**src/rtl/gpr_write_mux.sv**
```systemverilog
// -----------------------------------------------------------------------------
// gpr_write_mux
//
// Write-back source selector for the general-purpose register file. Chooses
// the GPR write data from the ALU result, the memory load data or the
// return-address value produced by the PC path. The choice is purely
// combinational. A registered copy of the data and an error flag are also
// provided for pipelined write-back and debug.
//
// Ports (declaration order is fixed so that older positional instantiations
// that connect only the first five ports keep working):
//   alu        in   WIDTH  ALU result
//   memory     in   WIDTH  memory load data
//   pc         in   WIDTH  return address, already offset, passed unmodified
//   sel        in   2      write-back source code (GPR_WRITE_*)
//   out        out  WIDTH  selected write data, combinational
//   clk        in   1      rising-edge clock, registered copy only
//   rst        in   1      asynchronous active-high reset of registered copy
//   out_q      out  WIDTH  out registered on rising clk
//   sel_err    out  1      high when sel is the reserved code (or X/Z)
//   sel_err_q  out  1      sel_err registered on rising clk
// -----------------------------------------------------------------------------
module gpr_write_mux #(
  parameter int WIDTH = 32
) (
  input  logic [WIDTH-1:0] alu,
  input  logic [WIDTH-1:0] memory,
  input  logic [WIDTH-1:0] pc,
  input  logic [1:0]       sel,
  output logic [WIDTH-1:0] out,
  input  logic             clk,
  input  logic             rst,
  output logic [WIDTH-1:0] out_q,
  output logic             sel_err,
  output logic             sel_err_q
);

  // Write-back source codes, matching the control unit's GPR_WRITE_* codes.
  localparam logic [1:0] GPR_WRITE_ALU = 2'b00;
  localparam logic [1:0] GPR_WRITE_MEM = 2'b01;
  localparam logic [1:0] GPR_WRITE_PC  = 2'b10;

  // Combinational selection. The reserved code 2'b11 and any X/Z on sel
  // both fall into the default arm: in simulation an unknown sel matches
  // none of the explicit codes, so it yields zero data and a raised error
  // flag instead of propagating X into the register file.
  always_comb begin
    // NOTE: every output gets a value before the case so no path through
    // the block leaves it unassigned; otherwise a latch would be inferred.
    out     = '0;
    sel_err = 1'b0;
    case (sel)
      GPR_WRITE_ALU: out = alu;
      GPR_WRITE_MEM: out = memory;
      GPR_WRITE_PC:  out = pc;
      default: begin
        out     = '0;
        sel_err = 1'b1;
      end
    endcase
  end

  // Registered copy for pipelined write-back. Reset clears it immediately,
  // independent of the clock; the first edge after release captures the
  // current combinational values.
  always_ff @(posedge clk or posedge rst) begin
    // NOTE: state is updated with non-blocking assignments so every flop
    // samples the pre-edge values, regardless of statement order.
    if (rst) begin
      out_q     <= '0;
      sel_err_q <= 1'b0;
    end else begin
      out_q     <= out;
      sel_err_q <= sel_err;
    end
  end

endmodule

```
**config.mk**
```make
export PLATFORM = ihp-sg13g2
export DESIGN_NAME = gpr_write_mux
export DESIGN_NICKNAME = d
export VERILOG_FILES = /design/src/rtl/gpr_write_mux.sv
export SDC_FILE = /design/constraint.sdc
export NUM_CORES = 1
export LEC_CHECK = 0
export BUFFER_PORTS_ARGS = -buffer_cell sg13g2_buf_4
export CAP_MARGIN = 25
export CORE_MARGIN = 20
export CORE_UTILIZATION = 42
export CTS_BUF_LIST = sg13g2_buf_2 sg13g2_buf_4 sg13g2_buf_8
export DETAILED_ROUTE_END_ITERATION = 10
export PLACE_DENSITY_LB_ADDON = 0.15
export SLEW_MARGIN = 10
export SYNTH_ARGS = -nofsm -noshare
export SYNTH_HDL_FRONTEND = slang
export SYNTH_SLANG_ARGS = --single-unit
```
**constraint.sdc**
```tcl
create_clock -name clk -period 1.1 [get_ports clk]
set_input_delay 0.165 -clock clk [delete_from_list [all_inputs] [get_ports clk]]
set_output_delay 0.165 -clock clk [all_outputs]
set_load 0.005 [all_outputs]
```
==> implementation parameters, run 1 <==
Parameter                              Value

Worst hold path
  Worst hold path depth ... 2
  Min-delay src ... sel[1]
  Hold crit path type ... primary input to flop
  Terminating pin of the worst hold path ... out_q[23]$_DFF_PP0_

Route
  Average wire per cell in the routed design ... 30.5 µm
  Routed Metal4 length ... 53 µm
  Number of remaining DRC errors ... 0
  Number of antenna-violating nets in the routed design ... 0
  WL Metal2 ... 6.17 mm
  Detailed-route wire length ... 10.2 mm
  Metal3 wirelength from detailed routing ... 3.96 mm
  Number of optimization iterations in the first detailed-route pass ... 4
  Detailed Route Iter0 Violations ... 66
  Via density ... 4.73
  Total number of vias ... 1580

Clock tree
  Post-CTS Hold Fix Bufs ... 0
  Clock tree root driver cell ... sg13g2_buf_4
  Clock buffer count from CTS ... 9
  Post CTS Setup Buffer Count ... 0
  Clock tree from TritonCTS ... done
  Post-cts resize count ... 0
  Sinks on Clock Net ... 33
  Htree depth ... 3
  Reg clk slew, reported paths ... 40 ps
  Longest Clk Path Bufs ... 2

Setup path
  Maximum fanout encountered on the critical timing path ... 8
  Setup Crit Path Kind ... primary input to output port
  CP Data Required Time ... 940 ps
  Data arrival time of the critical path ... 890 ps
  Critical path capture point type ... output port
  Type of element launching the critical path ... primary input

Floorplan
  Row Count ... 22
  Initial Utilization ... 45.1%
  DIE WIDTH ... 129 µm
  Height of the chip ... 129 µm
  IO Pins ... 166
  Tap cell instance count ... 0
  Area of the core region ... 0.00734 mm²
  Total die area ... 0.0166 mm²

Timing
  Crit path setup slack, layout ... 49.0 ps
  Final setup violation count ... 0
  Minimum clock period after layout ... 1050 ps
  Post-route fraction of the period consumed by the critical path ... 95.5%
  Number of max-fanout violations in the final report ... 0
  Final hold violation count ... 0
  Relative slew slack ... 90.8%
  Setup TNS ... 0 ps
  Total count of max-transition violations in the final report ... 0
  RSZ-0062 raised after global routing ... no
  Achievable Freq ... 0.952 GHz
  Transition at the pin with the smallest max-transition slack ... 230 ps

Placement
  Post-placement setup slack ... 49.3 ps
  Placer Congestion ... 0.584
  Half-perimeter wire length after detailed placement ... 9.17 mm
  Number of buffer cells added on primary ports ... 165

Run
  Max_cap viols ... 0

Logic synthesis
  Synth cell count leaders ... sg13g2_mux2_1, sg13g2_dfrbpq_1, sg13g2_nor2b_1, sg13g2_buf_2, sg13g2_buf_4
  Portion of synthesized cell area occupied by the leading cell type ... 48.8%
  Register area share after synthesis ... 48.8%
  Mean post-synth cell area ... 23.3 µm²
  Nets in the synthesized netlist ... 242
  Number of instances in the synthesized netlist ... 142
  Warnings from Yosys ... 1
  Predominant post-synthesis flop cell ... sg13g2_dfrbpq_1
  Number of flip-flops and latches in the synthesized netlist ... 33
  Count leader, synth ... sg13g2_mux2_1
  Cell area after synthesis ... 0.00331 mm²
  Count of distinct cell types in the synthesized netlist ... 8
  Cell types occupying the most area after synthesis ... sg13g2_dfrbpq_1, sg13g2_mux2_1, sg13g2_nor2b_1
  Largest area contributor in the synthesized netlist ... sg13g2_dfrbpq_1

GRT
  Via count of the first global-routing pass ... 1761
  Pin count of the biggest net entering global routing ... 9
  Initial antenna violation count ... 0
  Congestion Overflow GR ... 0
  Total global-route track usage ... 8.34%
  Global-route wire length before repair ... 14.3 mm

Cells and area
  N_diodes ... 0
  Share of final-layout standard cells stronger than drive strength 1 ... 55.7%
  Area of the multi-input gates ... 0.00146 mm²
  Synth-to-Final Area Change ... 78.8%
  Nets ... 429
  Register cell area after layout ... 0.00162 mm²
  Number of filler cells placed in the layout ... 308

Run status
  Status ... complete, no violations

Power
  Leakage power summed over all cells ... 152 nW
  Worst supply voltage drop on vdd ... 0.00420 V
  Pwr Density ... 522 mW/mm²
final cells by class:
cell class	instances	area share, %
repair buffers	187	45.1
flip-flops and latches	33	27.3
multi-input cells	97	24.7
clock buffers	9	2.21
clock inverters	7	0.643
inverters	1	0.0919
through the flow:
step	power [W]	hold slack, ps	cells	instance area, µm²	util [%]
5_1_grt	0.00321	188	334	5920	80.6
4_1_cts	0.00313	193	334	5920	80.6
2_1_floorplan	0.00202	320	142	3310	-
3_3_place_gp	0.00249	389	318	5750	78.3
3_5_place_dp	0.00251	388	318	5750	78.3
6_report	0.00309	197	334	5920	80.6
placed cells by master (no fill, tap or decap):
cell and n:
sg13g2_and2_1 1, sg13g2_buf_1 10, sg13g2_buf_2 3, sg13g2_buf_4 178, sg13g2_buf_8 5, sg13g2_dfrbpq_1 33, sg13g2_inv_1 8, sg13g2_mux2_1 64
sg13g2_nor2b_1 32
critical path: stages:
cell	delay, ps
sg13g2_buf_4	90
sg13g2_buf_1	200
sg13g2_mux2_1	210
sg13g2_mux2_1	130
sg13g2_buf_4	90
cells by family (layout without fill, tap and decap cells):
| kind of cell | Yosys count | in the layout | synth area share, % |
|---|---|---|---|
| buffers and inverters | 12 | 204 | 7.12 |
| DFF | 33 | 33 | 48.8 |
| muxes | 64 | 64 | 35.0 |
| and+or+nand+nor | 33 | 33 | 9.04 |
sequential cells by signal (all words and copies together) (netlist names):
name and count:
sel_err_q 1, out_q 32
per-layer routing:
| layer | global-route usage (%) | up-vias | share of wire (%) |
|---|---|---|---|
| Metal5 | 0 | - | 0 |
| Metal4 | 0 | 0 | 0.52 |
| Metal2 | 23.0 | 675 | 61 |
| Metal1 | - | 895 | - |
| Metal3 | 11.7 | 10 | 39 |
worst max path at each step:
stage	to	slack, ps	depth (start not counted)	start
after floorplan	out_q[0]$_DFF_PP0_	160	1	rst
after global placement	out[0]	80	5	sel[0]
after detailed placement	out[30]	50	5	sel[0]
after CTS	out[30]	50	5	sel[0]
after global routing	out[0]	10	5	sel[0]
final	out[30]	50	5	sel[0]
report_power, final:
part,internal (W),switching (W)
Clock,0.000319,0.000291
Sequential,0.00172,0.0000181
Combinational,0.000526,0.000213
(Power assumes the default switching activity.)
==> run 2, diff against run 1 <==
Settings changed: ABC_AREA set to 1, CORE_UTILIZATION 42 to 40.
==> implementation parameters, run 2 <==
Parameter                              Value

Route
  Average wire per cell in the routed design ... 30.1 µm
  Total number of vias ... 1958
  Via density ... 5.21
  Detailed Route Iter0 Violations ... 80
  Number of remaining DRC errors ... 0
  Detailed-route wire length ... 11.3 mm
  Number of antenna-violating nets in the routed design ... 0
  Number of optimization iterations in the first detailed-route pass ... 4

Setup path
  Critical Path Slowest Stage Cell ... sg13g2_buf_4
  Delay of the slowest cell on the worst path ... 150 ps
  Data arrival time of the critical path ... 870 ps
  Most frequent CP cell ... sg13g2_buf_4
  CP Data Required Time ... 940 ps
  Type of element launching the critical path ... primary input
  Maximum fanout encountered on the critical timing path ... 8
  Critical path capture point type ... output port
  Series of cell instances along the critical path ... buf_4 -> inv_2 -> nor2_2 -> buf_4 -> nand2_1 -> nand3_1 -> buf_4
  Setup Crit Path Kind ... primary input to output port
  Top Family by Delay on Critical Path ... buffers and inverters
  Number of buffers and inverters on the critical path ... 4

Timing
  Setup TNS ... 0 ps
  Total count of max-transition violations in the final report ... 0
  Number of max-fanout violations in the final report ... 0
  Relative slew slack ... 90.7%
  Final hold violation count ... 0
  Post-route fraction of the period consumed by the critical path ... 93.7%
  Minimum clock period after layout ... 1030 ps
  Transition at the pin with the smallest max-transition slack ... 233 ps
  Achievable Freq ... 0.971 GHz
  Final setup violation count ... 0
  RSZ-0062 raised after global routing ... no
  Hold_ws ... 145 ps

Clock tree
  Sinks on Clock Net ... 33
  Clock buffer count from CTS ... 9
  Post-CTS Hold Fix Bufs ... 0
  Clock tree root driver cell ... sg13g2_buf_4
  Post-cts resize count ... 0
  Post CTS Setup Buffer Count ... 0
  Clock tree from TritonCTS ... done
  Longest Clk Path Bufs ... 2
  Htree depth ... 3
  Reg clk slew, reported paths ... 40 ps

Logic synthesis
  Number of flip-flops and latches in the synthesized netlist ... 33
  Number of instances in the synthesized netlist ... 180
  Count leader, synth ... sg13g2_nand3_1
  Largest area contributor in the synthesized netlist ... sg13g2_dfrbpq_1
  Cell types occupying the most area after synthesis ... sg13g2_dfrbpq_1, sg13g2_nand3_1, sg13g2_nand2_1
  Nets in the synthesized netlist ... 280
  Synth cell count leaders ... sg13g2_nand3_1, sg13g2_nand2_1, sg13g2_dfrbpq_1, sg13g2_buf_1, sg13g2_nand2_2
  Register area share after synthesis ... 55.4%
  Mean post-synth cell area ... 16.2 µm²
  Predominant post-synthesis flop cell ... sg13g2_dfrbpq_1
  Warnings from Yosys ... 1
  Portion of synthesized cell area occupied by the leading cell type ... 55.4%
  Cell area after synthesis ... 0.00292 mm²
  Count of distinct cell types in the synthesized netlist ... 11

GRT
  Congestion Overflow GR ... 0
  Total global-route track usage ... 9.98%
  Pin count of the biggest net entering global routing ... 9
  Global-route wire length before repair ... 16.3 mm
  Initial antenna violation count ... 0
  Via count of the first global-routing pass ... 2040

Cells and area
  Top library cells by usage in the layout, fill and taps aside ... sg13g2_buf_4, sg13g2_nand3_1, sg13g2_nand2_1
  Registers with the highest flip-flop counts ... out_q (32), sel_err_q (1)
  Synth-to-Final Area Change ... 90.2%
  Most common library cell in the layout ignoring fill and taps ... sg13g2_buf_4
  Flip-flop count of the largest register, all copies and words added ... 32
  N_diodes ... 0
  Share of final-layout standard cells stronger than drive strength 1 ... 51.3%
  Top register by number of flip-flops ... out_q
  Nets ... 471

Run status
  Status ... complete, no violations

Floorplan
  Height of the chip ... 125 µm
  Area of the core region ... 0.00674 mm²
  Initial Utilization ... 43.3%
  IO Pins ... 166
  Total die area ... 0.0157 mm²
  Row Count ... 21
  Tap cell instance count ... 0
  DIE WIDTH ... 125 µm

Placement
  Half-perimeter wire length after detailed placement ... 9.76 mm
  Placer Congestion ... 0.611
  Number of buffer cells added on primary ports ... 165

Power
  Worst supply voltage drop on vdd ... 0.00719 V
  Leakage power summed over all cells ... 134 nW
  Pwr Density ... 544 mW/mm²

Run
  Max_cap viols ... 0

Worst hold path
  Hold crit path type ... primary input to flop
run 2: cell count changes after synthesis, sizes merged:
cell   delta
mux2     -64
nand3    +65
nor2      +3
nand2    +64
nor2b    -32
and2      -1
inv       +3
run 2: layout make-up:
| cell class | instances | area, µm² |
|---|---|---|
| inverter | 4 | 25.4 |
| clock inverter | 7 | 38.1 |
| clock buffer | 9 | 131 |
| multi-input combinational | 132 | 1100 |
| sequential | 33 | 1620 |
| timing repair buffer | 191 | 2630 |
| fill | 279 | 1190 |
run 2: logic make-up (layout without fill, tap and decap cells):
logic type	Yosys count	count (layout)	synth area share, %
and+or+nand+nor	132	132	37.9
buffers and inverters	15	211	6.72
DFF	33	33	55.4
run 2: final timing paths:
kind	startpoint	to	slack (ps)	cells past startpoint
worst max-delay path	sel[0]	out[27]	70	7
worst min-delay path	sel[1]	sel_err_q$_DFF_PP0_	150	3
max in group asynchronous	rst	out_q[4]$_DFF_PP0_	480	3
min in group asynchronous	rst	out_q[18]$_DFF_PP0_	320	2
run 2: metal layers:
metal	wire length, µm	track usage, %
Metal2	6160	26.8
Metal4	232	0
Metal3	4930	14.7
Metal5	6	0
run 2: per-stage QoR:
step / setup WS (ps) / area [µm²] / std cells / power (W) / util (%)
floorplan: 155 / 2920 / 180 / 0.00190 / -
global placement: 131 / 5380 / 360 / 0.00239 / 79.8
detailed placement: 72.9 / 5380 / 360 / 0.00240 / 79.8
CTS: 70.6 / 5550 / 376 / 0.00304 / 82.3
global route: 8.48 / 5550 / 376 / 0.00313 / 82.3
finish: 69.6 / 5550 / 376 / 0.00302 / 82.3
run 2: power by group:
group          total [W]  internal (W)  switching, W
logic           0.000637      0.000409      0.000227
clock network   0.000640      0.000319      0.000321
registers        0.00174       0.00173     0.0000187
total            0.00302       0.00245      0.000567
==> run 3, diff against run 2 <==
Settings changed: GPL_ROUTABILITY_DRIVEN set to 0.
Clock period 1.1 ns to 0.95 ns, I/O delays scaled along.
==> implementation parameters, run 3 (synthesis gave the netlist of run 2 again) <==
Parameter                              Value

Clock tree
  Clock tree root driver cell ... sg13g2_buf_4
  Clock tree from TritonCTS ... done
  Longest Clk Path Bufs ... 2
  Htree depth ... 3
  Clock buffer count from CTS ... 9
  Reg clk slew, reported paths ... 40 ps
  Sinks on Clock Net ... 33

Setup path
  Data arrival time of the critical path ... 790 ps
  Critical path capture point type ... output port
  CP Data Required Time ... 810 ps
  Maximum fanout encountered on the critical timing path ... 8
  Setup Crit Path Kind ... primary input to output port
  Type of element launching the critical path ... primary input

Route
  Detailed-route wire length ... 11.0 mm
  Number of remaining DRC errors ... 0
  Total number of vias ... 1935
  Number of antenna-violating nets in the routed design ... 0
  Detailed Route Iter0 Violations ... 93
  Number of optimization iterations in the first detailed-route pass ... 4
  Average wire per cell in the routed design ... 28.1 µm
  Via density ... 4.96

GRT
  Initial antenna violation count ... 0
  Total global-route track usage ... 9.42%
  Via count of the first global-routing pass ... 2017
  Global-route wire length before repair ... 15.6 mm
  Congestion Overflow GR ... 0
  Pin count of the biggest net entering global routing ... 9

Cells and area
  Most common library cell in the layout ignoring fill and taps ... sg13g2_buf_4
  Flip-flop count of the largest register, all copies and words added ... 32
  Final Instance Area ... 0.00570 mm²
  Top library cells by usage in the layout, fill and taps aside ... sg13g2_buf_4, sg13g2_nand3_1, sg13g2_nand2_1
  Number of filler cells placed in the layout ... 258
  N_diodes ... 0
  Post-layout util ... 84.5%
  Synth-to-Final Area Change ... 95.3%
  Post-Layout Cell Count ... 390
  Top register by number of flip-flops ... out_q
  Nets ... 485
  Registers with the highest flip-flop counts ... out_q (32), sel_err_q (1)
  Share of final-layout standard cells stronger than drive strength 1 ... 51.0%

Floorplan
  Total die area ... 0.0157 mm²
  Initial Utilization ... 43.3%
  Tap cell instance count ... 0
  IO Pins ... 166
  Area of the core region ... 0.00674 mm²
  DIE WIDTH ... 125 µm
  Row Count ... 21
  Height of the chip ... 125 µm

Power
  Psw ... 0.000631 W
  Worst supply voltage drop on vdd ... 0.00452 V
  Clk pwr share ... 20.4%
  Switching part of the total power ... 18.1%
  Combinational group share of total power ... 21.8%
  Pwr Density ... 613 mW/mm²
  Internal power ... 0.00286 W
  Proportion of power drawn by flip-flops and latches ... 57.8%
  Leakage power summed over all cells ... 130 nW

Placement
  Standard cell area after detailed placement ... 0.00548 mm²
  Number of buffer cells added on primary ports ... 165
  Placed Cells ... 370
  Half-perimeter wire length after detailed placement ... 9.48 mm

Timing
  Minimum clock period after layout ... 933 ps
  Final setup violation count ... 0
  Final hold violation count ... 0
  Transition at the pin with the smallest max-transition slack ... 190 ps
  Post-route fraction of the period consumed by the critical path ... 98.2%
  Total count of max-transition violations in the final report ... 0
  Setup TNS ... 0 ps
  Number of max-fanout violations in the final report ... 0
  Relative slew slack ... 92.4%
  RSZ-0062 raised after global routing ... yes
  Hold_ws ... 129 ps
  Achievable Freq ... 1.07 GHz

Worst hold path
  Hold crit path type ... primary input to flop

Run status
  Status ... complete, no violations

Run
  Max_cap viols ... 0
[run 3: changes by cell type in the layout (fill, tap and decap cells not counted)]
cell          change
sg13g2_inv_2      -1
sg13g2_buf_4      +3
sg13g2_buf_2      +2
sg13g2_buf_8      +1
sg13g2_buf_1      +8
sg13g2_inv_4      +1
[run 3: final cells by class]
cell class | count | area (µm²) | share of cell area, %
clock buffers | 9 | 131 | 2.29
clock inverters | 7 | 38.1 | 0.669
inverters | 4 | 29.0 | 0.510
multi-input cells | 132 | 1100 | 19.4
flip-flops and latches | 33 | 1620 | 28.4
repair buffers | 205 | 2780 | 48.8
[run 3: through the flow]
| step | setup WS [ps] | power [W] |
|---|---|---|
| floorplan | 27.8 | 0.00220 |
| global placement | -17.8 | 0.00279 |
| finish | 16.9 | 0.00349 |
| detailed placement | -34.7 | 0.00280 |
| global route | -32.8 | 0.00362 |
| CTS | 30.6 | 0.00351 |
[run 3: per-layer routing]
metal   share of wire, %  wire (µm)  GRT usage, %  vias to the layer above
Metal1                 -          -             -                     1040
Metal5                 0          0             0                        -
Metal4               1.7        189             0                        0
Metal3                44       4860          14.5                       39
Metal2                54       5920          24.5                      856
[run 3: timing repair]
item | in CTS | in global routing
setup buffers | 4 | 0
endpoints found under the setup margin | 18 | 27
cloned | 0 | 0
hold buffers | 0 | 0
resized for setup | 2 | 3
pin swaps | 2 | 1
[run 3: power by group through the flow]
stage                     sequential (W)  combinational [W]  clock (W)
after CTS                        0.00202           0.000766   0.000727
final                            0.00202           0.000761   0.000712
after detailed placement         0.00204           0.000756          0
after global routing             0.00203           0.000816   0.000777
after global placement           0.00204           0.000748          0
after floorplan                  0.00204           0.000163          0
[run 3: worst paths after layout]
kind | from | endpoint | depth (start not counted)
worst max-delay path | sel[0] | out[25] | 7
worst min-delay path | sel[1] | sel_err_q$_DFF_PP0_ | 3
max in group asynchronous | rst | out_q[29]$_DFF_PP0_ | 3
min in group asynchronous | rst | out_q[14]$_DFF_PP0_ | 2
[run 3: critical path: stages]
cell and delay, ps:
sg13g2_buf_4 80, sg13g2_nor2_2 80, sg13g2_buf_1 100, sg13g2_buf_4 120, sg13g2_nand2_1 70, sg13g2_nand3_1 80, sg13g2_buf_4 110
